<file path="config.mk">
export PLATFORM = asap7
export DESIGN_NAME = sdram_port_arbiter
export DESIGN_NICKNAME = d
export VERILOG_FILES = /design/src/rtl/sdram_port_arbiter.sv
export SDC_FILE = /design/constraint.sdc
export NUM_CORES = 1
export LEC_CHECK = 0
export BUFFER_PORTS_ARGS = -buffer_cell BUFx2_ASAP7_75t_R
export CAP_MARGIN = 0
export CORE_ASPECT_RATIO = 0.9
export CORE_MARGIN = 1.2
export CORE_UTILIZATION = 37
export CORNER = WC
export DETAILED_ROUTE_END_ITERATION = 8
export PLACE_DENSITY = 0.82
export SETUP_SLACK_MARGIN = 15.0
export SLEW_MARGIN = 15
export SYNTH_ARGS = -nofsm -noshare
export SYNTH_HDL_FRONTEND = slang
export SYNTH_SLANG_ARGS = --single-unit
</file>
<file path="constraint.sdc">
# times in ps, capacitances in fF
create_clock -name iCLK -period 530 [get_ports iCLK]
set_input_delay 53 -clock iCLK [delete_from_list [all_inputs] [get_ports iCLK]]
set_output_delay 53 -clock iCLK [all_outputs]
set_load 5 [all_outputs]
</file>
<file path="src/rtl/sdram_port_arbiter.sv">
// Shares one Avalon-MM SDRAM master between a high-priority read-only port 0 and a read/write port 1.
// Commands and read data pass through with zero added latency; a port stalls on SDRAM wait or when MAX_PENDING reads are outstanding.
module sdram_port_arbiter #(
  parameter int MAX_PENDING = 31,
  parameter int PEND_W      = 5
) (
  input  logic        iCLK,
  input  logic        iRST_N,
  input  logic        iP0_RD_EN,
  input  logic [24:0] iP0_RD_ADDR,
  output logic        oP0_WAIT_REQUEST,
  output logic [15:0] oP0_RD_DATA,
  output logic        oP0_RD_DATAVALID,
  input  logic        iP1_RD_EN,
  input  logic        iP1_WR_EN,
  input  logic [24:0] iP1_ADDR,
  input  logic [15:0] iP1_WR_DATA,
  output logic        oP1_WAIT_REQUEST,
  output logic [15:0] oP1_RD_DATA,
  output logic        oP1_RD_DATAVALID,
  output logic [24:0] oSDRAM_ADDR,
  output logic        oSDRAM_RD,
  output logic        oSDRAM_WR,
  output logic [15:0] oSDRAM_WDATA,
  input  logic        iSDRAM_WAIT_REQUEST,
  input  logic [15:0] iSDRAM_RDATA,
  input  logic        iSDRAM_RDATAVALID,
  output logic [1:0]  oGRANT,
  output logic        oERR_SPURIOUS
);

  typedef enum logic [1:0] {IDLE, GRANT0, GRANT1, DRAIN} state_t;

  typedef struct packed {
    logic [24:0] addr;
    logic [15:0] wdata;
    logic        rd;
    logic        wr;
  } cmd_t;

  localparam logic [PEND_W-1:0] PEND_FULL = PEND_W'(MAX_PENDING);

  state_t            state;
  logic [PEND_W-1:0] pend;
  logic              owner;
  logic              err;
  logic [1:0]        grant;

  cmd_t cmd;
  logic p0_wait;
  logic p1_wait;
  logic p1_cmd;
  logic full;
  logic pend_zero;
  logic rd_acc;
  logic preempt;

  assign p1_cmd    = iP1_RD_EN | iP1_WR_EN;
  assign full      = (pend == PEND_FULL);
  assign pend_zero = (pend == '0);

  // Only the granted port reaches the SDRAM; reads are masked once the pending count is full.
  always_comb begin
    cmd.addr  = iP1_ADDR;
    cmd.wdata = iP1_WR_DATA;
    cmd.rd    = 1'b0;
    cmd.wr    = 1'b0;
    p0_wait   = 1'b1;
    p1_wait   = 1'b1;
    case (state)
      GRANT0: begin
        cmd.addr = iP0_RD_ADDR;
        cmd.rd   = iP0_RD_EN & ~full;
        p0_wait  = iSDRAM_WAIT_REQUEST | (full & iP0_RD_EN);
      end
      GRANT1: begin
        cmd.rd  = iP1_RD_EN & ~full;
        cmd.wr  = iP1_WR_EN;
        p1_wait = iSDRAM_WAIT_REQUEST | (full & iP1_RD_EN);
      end
      default: ;
    endcase
  end

  assign rd_acc = cmd.rd & ~iSDRAM_WAIT_REQUEST;

  // A port 1 command already stalled by the SDRAM must be accepted before port 0 can take over.
  assign preempt = iP0_RD_EN & ~(p1_cmd & iSDRAM_WAIT_REQUEST);

  always_ff @(posedge iCLK or negedge iRST_N) begin
    if (!iRST_N) begin
      state <= IDLE;
      pend  <= '0;
      owner <= 1'b0;
      err   <= 1'b0;
      grant <= 2'b00;
    end else begin
      if (rd_acc && !iSDRAM_RDATAVALID) begin
        pend <= pend + PEND_W'(1);
      end else if (!rd_acc && iSDRAM_RDATAVALID && !pend_zero) begin
        pend <= pend - PEND_W'(1);
      end
      if (iSDRAM_RDATAVALID && pend_zero) begin
        err <= 1'b1;
      end

      case (state)
        IDLE: begin
          if (iP0_RD_EN) begin
            state <= GRANT0;
            owner <= 1'b0;
            grant <= 2'b01;
          end else if (p1_cmd) begin
            state <= GRANT1;
            owner <= 1'b1;
            grant <= 2'b10;
          end
        end
        GRANT0: begin
          if (!iP0_RD_EN) begin
            state <= pend_zero ? IDLE : DRAIN;
            grant <= 2'b00;
          end
        end
        GRANT1: begin
          if (!p1_cmd) begin
            state <= pend_zero ? IDLE : DRAIN;
            grant <= 2'b00;
          end else if (preempt) begin
            state <= (pend_zero && !rd_acc) ? IDLE : DRAIN;
            grant <= 2'b00;
          end
        end
        DRAIN: begin
          if (pend_zero) begin
            state <= IDLE;
          end
        end
        default: begin
          state <= IDLE;
          grant <= 2'b00;
        end
      endcase
    end
  end

  assign oSDRAM_ADDR      = cmd.addr;
  assign oSDRAM_WDATA     = cmd.wdata;
  assign oSDRAM_RD        = cmd.rd;
  assign oSDRAM_WR        = cmd.wr;
  assign oP0_WAIT_REQUEST = p0_wait;
  assign oP1_WAIT_REQUEST = p1_wait;

  // Every outstanding read belongs to the same port, so one owner bit steers all returns.
  assign oP0_RD_DATA      = iSDRAM_RDATA;
  assign oP1_RD_DATA      = iSDRAM_RDATA;
  assign oP0_RD_DATAVALID = iSDRAM_RDATAVALID & ~owner;
  assign oP1_RD_DATAVALID = iSDRAM_RDATAVALID & owner;

  assign oGRANT        = grant;
  assign oERR_SPURIOUS = err;

endmodule

</file>
After elaboration in Yosys (flattened, before gate mapping)
Cells that the tools add are included.
{"block": "op_classes", "bitwise_logic": 16, "eq_ne": 8, "n_mux": 22, "reduce_logical": 16, "n_addsub": 2}
{"cell": "25-bit two-way mux", "count": 1}
{"cell": "2-bit two-way mux", "count": 11}
{"cell": "5-bit two-way mux", "count": 2}
{"cell": "1-bit AND", "count": 9}
{"cell": "2-bit one-hot mux with 4 select lines", "count": 1}
{"cell": "4-bit AND reduction", "count": 2}
{"cell": "3-bit != test, second input constant", "count": 2}
{"cell": "2-bit one-hot mux with 3 select lines", "count": 1}
{"cell": "5-bit by 1-bit adder with 5-bit output, second input constant", "count": 1}
{"cell": "5-bit == test, second input constant", "count": 1}
{"cell": "1-bit logical AND", "count": 5}
{"cell": "5-bit zero test", "count": 1}
{"cell": "1-bit two-way mux", "count": 5}
{"cell": "5-bit by 1-bit subtractor with 5-bit output, second input constant", "count": 1}
{"cell": "2-bit == test, second input constant", "count": 2}
{"cell": "2-bit != test, second input constant", "count": 2}
{"cell": "1-bit NOT", "count": 4}
{"cell": "2-bit nonzero test", "count": 2}
{"cell": "1-bit zero test", "count": 3}
{"cell": "1-bit OR", "count": 3}
{"cell": "3-bit nonzero test", "count": 1}
{"cell": "2-bit by 1-bit == test with 1-bit output, second input constant", "count": 1}
{"cell": "2-bit zero test", "count": 1}
{"cell": "1-bit one-hot mux with 2 select lines", "count": 1}
{"cell": "2-bit AND reduction", "count": 1}
{"block": "totals", "wordCells": 69, "in_bits": 89, "ff_bits": 11, "out_inout_bits": 82}

Depth between registers and ports, before layout
Gate-level depths: netlist of the first run.
{"block": "depth", "depth_word": 11, "mapped_depth": 10, "depth_no_buf": 9}

Worst setup path after synthesis of the first run
Ideal clock, no wire load.
{"block": "synth_timing", "path_kind": "flip-flop to flip-flop", "startpoint": "reg pend[0]", "endpoint": "reg pend[3]", "path_buffers": 0, "slack_ps": 19.6, "stages_incl_launch_ff": 10, "setup_time_ps": 39.4, "t_required_ps": 490.6, "t_arrival_ps": 471.0, "period_less_slack_ps": 510.4, "cell_sequence": "DFFASRHQNx1 OR4x1 NOR2x1 AOI211x1 MAJx2 FAx1 INVx1 AND3x1 AO21x1 XNOR2x1"}
{"block": "synth_between", "elab_chain_len": 9, "elab_cells_between_ends": 17, "cone_classes": "add/sub (2); eq/ne (1); mux (3); bitwise (4); reduce/logical (7)"}
{"element": "from (decl)", "line_no": "44", "source": "logic [PEND_W-1:0] pend;"}
{"element": "from (signal assigned)", "line_no": "99", "source": "pend <= pend + PEND_W'(1);"}
{"element": "from (signal assigned)", "line_no": "101", "source": "pend <= pend - PEND_W'(1);"}
{"element": "5-bit == test", "line_no": "59", "source": "assign full = (pend == PEND_FULL);"}
{"element": "1-bit NOT", "line_no": "73, 77"}
{"element": "1-bit AND, on equally long branches", "line_no": "77, 73"}
{"element": "1-bit one-hot mux with 2 select lines", "line_no": "70", "source": "case (state)"}
{"element": "1-bit AND", "line_no": "85", "source": "assign rd_acc = cmd.rd & ~iSDRAM_WAIT_REQUEST;"}
{"element": "1-bit zero test", "line_no": "100", "source": "end else if (!rd_acc && iSDRAM_RDATAVALID && !pend_zero) begin"}
{"element": "1-bit logical AND (2 in series)", "line_no": "100"}
{"element": "2-bit nonzero test (no source line)"}
Several ways; a longest one is shown, not always the timed one. The select of a mux whose other input is x is not followed.
A chain may end at the register's enable or synchronous reset.

Worst setup path in the final report of the first run
{"block": "layout_timing", "startpoint": "reg state[0]", "endpoint": "out oSDRAM_ADDR[24]"}
{"block": "layout_between", "elab_chain_len": 2}
{"element": "from (decl)", "line_no": "43", "source": "state_t state;"}
{"element": "from (signal assigned)", "line_no": "121", "source": "state <= pend_zero ? IDLE : DRAIN;"}
{"element": "from (signal assigned)", "line_no": "127", "source": "state <= pend_zero ? IDLE : DRAIN;"}
{"element": "from (signal assigned)", "line_no": "130", "source": "state <= (pend_zero && !rd_acc) ? IDLE : DRAIN;"}
{"element": "2-bit by 1-bit == test with 1-bit output", "line_no": "70"}
{"element": "25-bit two-way mux", "line_no": "70"}
{"element": "to (decl)", "line_no": "21", "source": "output logic [24:0] oSDRAM_ADDR,"}
No other way between the ends.

==> results.txt, run 1 <==
post-synthesis average cell area: 0.1033 sq um
setup total negative slack: 0 ps
most frequent cells in the layout: BUFx2, AO21x1, AND3x1, INVx1
Routability Congestion: 0.5423
WL/cell: 1.725 microns
CTS Buf Count: 3
path type of the worst min-delay path: input pin to async pin
number of detailed-routing iterations run before antenna repair: 2
fraction of layout cells with a size suffix above 1: 0.4941
total overflow reported by the global router: 0
total core area: 52.12 sq um
Max VDD drop: 1.977 mV
multi-input combinational cell area: 11.07 sq um
overall die area: 96.04 sq um
maximum buffer depth of the clock tree: 2
total number of placement rows: 25
number of global-route vias before repair: 1734
Max Fclk: 2.002 GHz
Die Width: 10.20 microns
Crit path arrival time: 447 ps
DIE HEIGHT: 9.418 microns
run status: completed
final instance count without filler cells: 305
YS warnings: 1
clock latency reported for the late side of the worst-skew pair: 60 ps
startpoint type of the worst setup path: flop
residual DRC count: 0
Final Cycle Share: 0.9427
boundary pin count: 171
largest net degree at the start of global routing: 32
TritonCTS clock tree: done
minimum clock period: 499.6 ps
Slew Limit Fails: 0
synthesis-stage register bit count: 11
number of instances in the synthesized netlist: 196
worst-path maximum fanout: 31
# setup viols final: 0
vias per inst: 6.269
number of distinct library cell variants in the gate-level netlist after synthesis: 31
final number of hold-violating endpoints: 0
number of nets in the layout: 346
Syn Std Cell Area: 20.25 sq um
starting density of the core: 0.3885
worst hold slack: 11.79 ps
proportion of synthesized chip area in sequential cells: 0.2059
placed cell count: 296
critical path startpoint: state[0]
clock-pin slew on the worst setup and hold paths: 36 ps
Cell Area, Placed: 24.99 sq um
Tot GR Track Use: 0.06216
Worst Max-Slew Pin Slew: 147.4 ps
critical register-to-register path startpoint: state[1]
# port buffers: 90
data required time of the worst path: 477 ps
FF/Latch Area: 4.170 sq um
Setup Skew: 4.830 ps
detailed-routed wire length on M4: 69 microns
CTS H-Tree Depth: 1
wire length of the first global-routing pass: 782 microns
final HPWL from detailed placement: 441.6 microns
Antenna Violating Nets Remaining: 0
Finished Cell Area: 25.73 sq um
unrepaired setup endpoints after global routing: false
areal power density over the cells: 10080 nW/um^2
Critical Setup Path Class: flop to output port
# fillers: 281
crit end category: output port
number of clock sinks: 11
Via Count: 1912
max capacitance violation total: 0
commonest non-fill, non-tap cell in the layout: BUFx2
number of violations reported at the end of detailed-routing iteration 0: 70
Max-slew headroom: 0.5394
static power due to leakage: 266.7 nW
total detailed-routing wirelength: 526 microns
M2 wire length: 175 microns
# diodes: 0
growth of design area from synthesis to finish: 27.07%
clk root buf: BUFx2
amount of wire on M3 after detailed routing: 213 microns
[through the flow]
step           total power [mW]    util  setup slack [ps]
3_5_place_dp             0.2429  0.4794             34.01
2_1_floorplan            0.2134       -             19.65
4_1_cts                  0.2558  0.4870             15.07
3_3_place_gp             0.2410  0.4794             40.88
5_1_grt                  0.2695  0.4937             13.95
6_report                 0.2594  0.4937             30.40
[synthesized netlist by cell type, drive strengths merged]
cell       instances  area share
DFFASRHQN         11        0.21
MAJ                1      0.0065
NAND2              4       0.020
INV               12       0.026
NOR2               6       0.026
OA31               1       0.011
TIEHI              1      0.0022
OR3                3       0.014
AND3              31        0.13
AOI211             1      0.0086
AO22               1      0.0065
AOI21              2       0.012
FA                 1       0.010
OR4                2       0.010
XNOR2              3       0.026
AND2               3       0.013
OA22               1      0.0072
AND4               1      0.0050
AO21              38        0.17
OAI22              1      0.0072
OAI21              2       0.012
OR2                2      0.0086
AND5               1      0.0058
BUF               60        0.22
OA211              3       0.017
OA21               2       0.010
AO32               2       0.012
[routing by layer]
metal / share of wire / up-vias / track usage
M7: 0 / - / 0
M6: 0.0057 / 0 / 0.007003
M5: 0.12 / 24 / 0.05098
M4: 0.13 / 115 / 0.01778
M3: 0.40 / 161 / 0.1039
M2: 0.33 / 886 / 0.1318
M1: - / 726 / -
[cells by family after synthesis]
family / after synthesis / share of synthesized area
buffers and inverters: 72 / 0.2455
AOI/OAI and AO/OA: 54 / 0.2678
and+or+nand+nor: 53 / 0.2361
DFF: 11 / 0.2059
xor gates and xnor gates: 3 / 0.02592
adders and majority gates: 2 / 0.01656
other: 1 / 0.002160
[critical path: stages, from the launching register on]
cell,delay (ps)
DFFASRHQNx1,116
INVx1,33
BUFx4f,63
NAND2x1,28
BUFx5,56
AO21x1,40
BUFx2,42
[layout make-up]
type / instances / share of cell area
multi-input combinational: 112 / 0.4300
sequential: 11 / 0.1620
tie: 11 / 0.01870
tap: 50 / 0.05666
timing repair buffer: 105 / 0.3008
clock buffer: 4 / 0.01133
inverter: 12 / 0.02040
[worst paths after layout]
kind / to / slack, ps / cells after the start
worst min register to register: pend[4] / 99 / 1
worst min-delay path: oGRANT[0] / 12 / 2
worst max-delay path: oSDRAM_ADDR[24] / 30 / 6
worst max register to register: pend[3] / 34 / 9
min in group iCLK: oERR_SPURIOUS / 32 / 2
max in group asynchronous: pend[0] / 491 / 2
[sequential cells by signal, indices dropped and copies added, names as in the netlist]
| register | count |
|---|---|
| oGRANT | 2 |
| pend | 5 |
| owner | 1 |
| oERR_SPURIOUS | 1 |
| state | 2 |
[power by group]
group | total (mW) | switching (mW) | internal [mW]
sequential | 0.0420 | 0.00756 | 0.0345
clock | 0.0128 | 0.00680 | 0.00594
combinational | 0.205 | 0.118 | 0.0868
total | 0.259 | 0.132 | 0.127
[repair_timing]
item	4_1_cts	5_1_grt
cloned	0	0
hold buffers	1	0
endpoints found under the hold margin	11	0
setup buffers	0	4
setup endpoints to repair	25	26
gates resized for setup	2	4
No activity file was read; power rests on OpenSTA's default activity.
==> inputs of run 2 (changes only) <==
--- a/config.mk
+++ b/config.mk
@@ -8,11 +8,12 @@
 export BUFFER_PORTS_ARGS = -buffer_cell BUFx2_ASAP7_75t_R
 export CAP_MARGIN = 0
 export CORE_ASPECT_RATIO = 0.9
-export CORE_MARGIN = 1.2
+export CORE_MARGIN = 1.5
 export CORE_UTILIZATION = 37
 export CORNER = WC
 export DETAILED_ROUTE_END_ITERATION = 8
 export PLACE_DENSITY = 0.82
+export RECOVER_POWER = 25
 export SETUP_SLACK_MARGIN = 15.0
 export SLEW_MARGIN = 15
 export SYNTH_ARGS = -nofsm -noshare
==> run 2 against run 1 <==
Against the previous run:
- final cell count fell by 0.33%
- die area is 13% higher
- count of clock-buffer cells in the layout stayed put
- clock power down 6%
- sequential share of layout area increased by 0.092 points
- clock skew about the same
- combinational power hardly changed
- worst setup slack better by 6.5 ps
- sequential power shrank 1%
- largest cell class unchanged
- highest routed layer unchanged
==> results.txt, run 2 (synthesis gave the netlist of run 1 again) <==
CTS Buf Count: 3 (unchanged)
worst hold slack: 14.66 ps (+2.869 ps)
commonest non-fill, non-tap cell in the layout: BUFx2
critical-path cell with the highest stage delay: DFFASRHQNx1
largest register by flop count: pend
minimum clock period: 493.1 ps (-6.513 ps)
cell class contributing the biggest share of worst-path delay: simple AND/OR/NAND/NOR gates
total number of placement rows: 25 (unchanged)
total overflow reported by the global router: 0 (unchanged)
WL/cell: 1.862 microns (+8.0%)
DIE HEIGHT: 10.02 microns (+6.4%)
worst-path maximum fanout: 6 (-81%)
CTS H-Tree Depth: 1 (unchanged)
number of clock sinks: 11 (unchanged)
overall die area: 108.2 sq um (+13%)
Die Width: 10.80 microns (+5.9%)
Overall Power: 0.2578 mW (-0.61%)
# diodes: 0 (unchanged)
# fillers: 289 (+2.8%)
vias per inst: 6.434 (+2.6%)
Critical Setup Path Class: flop to flop
growth of design area from synthesis to finish: 26.35%
fraction of layout cells with a size suffix above 1: 0.4921 (-0.001992)
starting density of the core: 0.3858 (-0.002702)
areal power density over the cells: 10080 nW/um^2 (about the same)
Max VDD drop: 2.133 mV (+7.9%)
critical path startpoint: state[1]
Routability Congestion: 0.5004 (-7.7%)
maximum buffer depth of the clock tree: 2 (unchanged)
residual DRC count: 0 (unchanged)
number of nets in the layout: 345 (-0.29%)
unrepaired setup endpoints after global routing: false
clock latency reported for the late side of the worst-skew pair: 59 ps (about the same)
path type of the worst min-delay path: input pin to async pin
startpoint type of the worst setup path: flop
Worst Max-Slew Pin Slew: 159.7 ps (+12.26 ps)
wire length of the first global-routing pass: 837 microns (+7.0%)
Setup Skew: 4.802 ps (-0.02739 ps)
data required time of the worst path: 564 ps (+87 ps)
Slew Limit Fails: 0 (unchanged)
critical path's largest stage delay: 125 ps (+9 ps)
Final Cycle Share: 0.9304 (-0.01229)
TritonCTS clock tree: done
Tot GR Track Use: 0.05907 (-0.003086)
Antenna Violating Nets Remaining: 0 (unchanged)
clock-pin slew on the worst setup and hold paths: 32 ps (-4 ps)
buffer and inverter count on the worst path: 2 (-2)
# port buffers: 90 (unchanged)
number of violations reported at the end of detailed-routing iteration 0: 84 (+20%)
setup total negative slack: 0 ps (unchanged)
# setup viols final: 0 (unchanged)
total core area: 52.49 sq um (+0.70%)
Max-slew headroom: 0.5010 (-0.03832)
final HPWL from detailed placement: 461.3 microns (+4.5%)
final worst-path setup slack: 36.91 ps (+6.513 ps)
Max Fclk: 2.028 GHz (+1.3%)
clk root buf: BUFx2
total detailed-routing wirelength: 566 microns (+7.6%)
run status: completed
max capacitance violation total: 0 (unchanged)
Place WS: 41.42 ps (+7.408 ps)
largest net degree at the start of global routing: 32 (unchanged)
number of global-route vias before repair: 1771 (+2.1%)
critical register-to-register path startpoint: state[1]
final number of hold-violating endpoints: 0 (unchanged)
boundary pin count: 171 (unchanged)
Crit path arrival time: 527 ps (+81 ps)
number of flip-flops in the largest register: 5 (unchanged)
crit path cell chain: NAND2x2, OR3x2, AOI211x1, BUFx2, FAx1, INVx1, AND3x1, AO21x1, XNOR2x1
utilization of the core after routing: 0.4875 (-0.006206)
most frequent cells in the layout: BUFx2, AO21x1, AND3x1, INVx1
crit end category: flop
number of detailed-routing iterations run before antenna repair: 2 (unchanged)
Via Count: 1956 (+2.3%)
static power due to leakage: 264.4 nW (-0.87%)
## run 2: worst paths after layout
kind,endpoint,slack [ps],cells past startpoint
max,pend[3],37,9
min,pend[2],15,2
max reg2reg,pend[3],37,9
min reg2reg,oERR_SPURIOUS,97,2
max in group asynchronous,pend[4],490,2
min in group iCLK,oERR_SPURIOUS,35,2
## run 2: worst reg2reg max path, delay by kind of cell (launching register included)
| kind | cells | stage delay (ps) |
|---|---|---|
| compound gates | 2 | 64 |
| xor+xnor | 1 | 33 |
| fa+ha+maj | 1 | 37 |
| buf+inv | 2 | 72 |
| simple gates | 3 | 137 |
| flops | 1 | 125 |
## run 2: metrics by stage
stage / instance area, sq um / std cells
floorplan: 20.69 / 206
global placement: 24.99 / 296
detailed placement: 24.99 / 296
CTS: 25.37 / 301
global route: 25.59 / 304
finish: 25.59 / 304
## run 2: layout make-up
type                    count  area [sq um]  area share
clock buffers               4        0.2916     0.01140
flip-flops and latches     11         4.170      0.1630
well taps                  50         1.458     0.05698
tie cells                  11        0.4811     0.01880
inverters                  12        0.5249     0.02051
multi-input cells         112         11.07      0.4325
repair buffers            104         7.596      0.2969
## run 2: where the power goes
group / leakage, nW / internal, mW / switching (mW) / total, mW
clock network: 3.77 / 0.00594 / 0.00608 / 0.0120
logic: 234 / 0.0850 / 0.119 / 0.204
registers: 26.6 / 0.0345 / 0.00706 / 0.0416
total: 264 / 0.125 / 0.132 / 0.258
## run 2: per-layer routing
metal / up-vias / GRT usage / routed length (microns) / part of all wire
M7: - / 0 / 0 / 0
M1: 726 / - / - / -
M4: 88 / 0.01869 / 65 / 0.11
M3: 155 / 0.1000 / 230 / 0.41
M2: 958 / 0.1353 / 212 / 0.37
M5: 29 / 0.03186 / 53 / 0.094
M6: 0 / 0.009180 / 4 / 0.0071
## run 2: repair_timing
item,CTS,global route
hold buffers,1,0
gates resized for setup,1,0
endpoints found under the setup margin,1,1
hold endpoints to repair,11,0
pin swaps,0,0
setup buffers,0,3
==> inputs of run 3 (changes only) <==
--- a/config.mk
+++ b/config.mk
@@ -8,9 +8,9 @@
 export BUFFER_PORTS_ARGS = -buffer_cell BUFx2_ASAP7_75t_R
 export CAP_MARGIN = 0
 export CORE_ASPECT_RATIO = 0.9
-export CORE_MARGIN = 1.5
 export CORE_UTILIZATION = 37
 export CORNER = WC
+export CTS_CLUSTER_SIZE = 8
 export DETAILED_ROUTE_END_ITERATION = 8
 export PLACE_DENSITY = 0.82
 export RECOVER_POWER = 25
==> run 3 against run 2 <==
Against the previous run:
- cell area increased by 0.17%
- worst setup slack got worse by 6.3 ps
- non-clock buffer count unchanged
- clock skew increased by 0.16 ps
- sequential power about the same
- largest cell class unchanged
- critical path depth decreased by 3
- clock power increased by 5%
- via count increased by 0.15%
- maximum frequency decreased by 1.3%
- power decreased by 0.19%
- largest power group unchanged
- first-iteration DRC count decreased by 29%
- global-route usage increased by 0.93 points
==> results.txt, run 3 (synthesis gave the netlist of run 1 again) <==
overall die area: 88.36 sq um (-18%)
Overall Power: 0.2573 mW (-0.19%)
largest register by flop count: pend
CTS Buf Count: 3 (unchanged)
number of clock sinks: 11 (unchanged)
Routability Congestion: 0.5461 (+9.1%)
Critical Setup Path Class: flop to output port
worst-path maximum fanout: 31 (+25)
# fillers: 296 (+2.4%)
areal power density over the cells: 10040 nW/um^2 (-0.36%)
Die Width: 9.798 microns (-9.3%)
most frequent cells in the layout: BUFx2, AO21x1, AND3x1, INVx1
maximum buffer depth of the clock tree: 2 (unchanged)
total core area: 52.12 sq um (-0.69%)
FF/Latch Area: 4.170 sq um (unchanged)
CTS H-Tree Depth: 1 (unchanged)
final number of hold-violating endpoints: 0 (unchanged)
starting density of the core: 0.3885 (+0.002702)
final HPWL from detailed placement: 423.5 microns (-8.2%)
wire length of the first global-routing pass: 783 microns (-6.5%)
Max VDD drop: 1.780 mV (-17%)
startpoint type of the worst setup path: flop
Worst Max-Slew Pin Slew: 91.63 ps (-68.04 ps)
total number of placement rows: 25 (unchanged)
crit end category: output port
clock-pin slew on the worst setup and hold paths: 35 ps (+3 ps)
TritonCTS clock tree: done
path length in cells of the critical path: 6 (-3)
growth of design area from synthesis to finish: 26.56%
buffer and inverter count on the worst path: 4 (+2)
final instance count without filler cells: 304 (unchanged)
clk root buf: BUFx2
Max Fclk: 2.003 GHz (-1.3%)
total overflow reported by the global router: 0 (unchanged)
critical register-to-register path startpoint: pend[3]
number of detailed-routing iterations run before antenna repair: 2 (unchanged)
vias per inst: 6.444 (+0.15%)
unrepaired setup endpoints after global routing: false
Crit path arrival time: 446 ps (-81 ps)
setup total negative slack: 0 ps (unchanged)
critical path startpoint: state[0]
Final Cycle Share: 0.9422 (+0.01180)
data required time of the worst path: 477 ps (-87 ps)
number of cells on the worst reg-to-reg path: 9 (unchanged)
# diodes: 0 (unchanged)
Tot GR Track Use: 0.06836 (+0.009293)
clock latency reported for the late side of the worst-skew pair: 60 ps (about the same)
residual DRC count: 0 (unchanged)
cell class contributing the biggest share of worst-path delay: buffers and inverters
WL/cell: 1.678 microns (-9.9%)
Slew Limit Fails: 0 (unchanged)
commonest non-fill, non-tap cell in the layout: BUFx2
number of violations reported at the end of detailed-routing iteration 0: 60 (-29%)
run status: completed
fraction of layout cells with a size suffix above 1: 0.4921 (unchanged)
path type of the worst min-delay path: input pin to async pin
number of nets in the layout: 345 (unchanged)
critical-path cell with the highest stage delay: DFFASRHQNx1
boundary pin count: 171 (unchanged)
max capacitance violation total: 0 (unchanged)
number of flip-flops in the largest register: 5 (unchanged)
static power due to leakage: 265.2 nW (+0.29%)
Via Count: 1959 (+0.15%)
critical path's largest stage delay: 115 ps (-10 ps)
placed cell count: 297 (+0.34%)
DIE HEIGHT: 9.018 microns (-10%)
# port buffers: 90 (unchanged)
crit path cell chain: INVx1, BUFx4f, NAND2x1, BUFx3, AO21x1, BUFx2
number of global-route vias before repair: 1769 (-0.11%)
Setup Skew: 4.967 ps (+0.1647 ps)
largest net degree at the start of global routing: 32 (unchanged)
multi-input combinational cell area: 11.07 sq um (unchanged)
Antenna Violating Nets Remaining: 0 (unchanged)
minimum clock period: 499.3 ps (+6.253 ps)
Max-slew headroom: 0.7137 (+0.2126)
# setup viols final: 0 (unchanged)
total detailed-routing wirelength: 510 microns (-9.9%)
## run 3: cell types whose count changed in the layout (fill, tap and decap cells not counted)
cell and change:
BUFx2 -1, BUFx4f +1
## run 3: what timing repair did
action | 4_1_cts | 5_1_grt
gates resized for setup | 2 | 2
hold endpoints to repair | 11 | 0
setup endpoints to repair | 25 | 25
setup buffers | 0 | 2
hold buffers | 1 | 0
## run 3: final timing paths
path,end,slack (ps)
setup / recovery,oSDRAM_ADDR[7],31
hold / removal,oGRANT[1],13
setup reg to reg,pend[3],38
hold reg to reg,pend[3],98
max in group asynchronous,owner,491
min in group iCLK,oERR_SPURIOUS,34
## run 3: metrics by stage
step           hold slack [ps]  setup slack (ps)  cell area [sq um]  utilization
2_1_floorplan            24.75             19.65              20.69            -
3_3_place_gp             64.47             51.13              25.06       0.4808
3_5_place_dp             64.68             40.78              25.06       0.4808
4_1_cts                  13.97             16.07              25.46       0.4884
5_1_grt                  13.72             14.19              25.63       0.4917
6_report                 12.90             30.65              25.63       0.4917
## run 3: power by group
part | internal, mW | total, mW | switching [mW]
registers | 0.0345 | 0.0419 | 0.00738
clock network | 0.00594 | 0.0126 | 0.00661
logic | 0.0853 | 0.203 | 0.117
## run 3: worst reg2reg max path, stage delays in order (launching register included)
cell and delay, ps:
DFFASRHQNx1 117, OR4x1 78, NOR2x1 36, AOI211x1 31
BUFx2 50, FAx1 45, INVx1 22, AND3x1 26
AO21x1 38, XNOR2x1 19
## run 3: per-layer routing
| layer | routed length, microns | vias up | global-route usage |
|---|---|---|---|
| M6 | 3 | 0 | 0.005848 |
| M3 | 203 | 167 | 0.1119 |
| M4 | 65 | 116 | 0.02000 |
| M1 | - | 723 | - |
| M5 | 63 | 23 | 0.05345 |
| M7 | 0 | - | 0 |
| M2 | 174 | 930 | 0.1506 |
## run 3: layout make-up
cell class                      count  area share
Timing Repair Buffer              104      0.2981
Tie cell                           11     0.01877
Clock buffer                        4     0.01138
Multi-Input combinational cell    112      0.4317
Sequential cell                    11      0.1627
Tap cell                           50     0.05688
Inverter                           12     0.02048
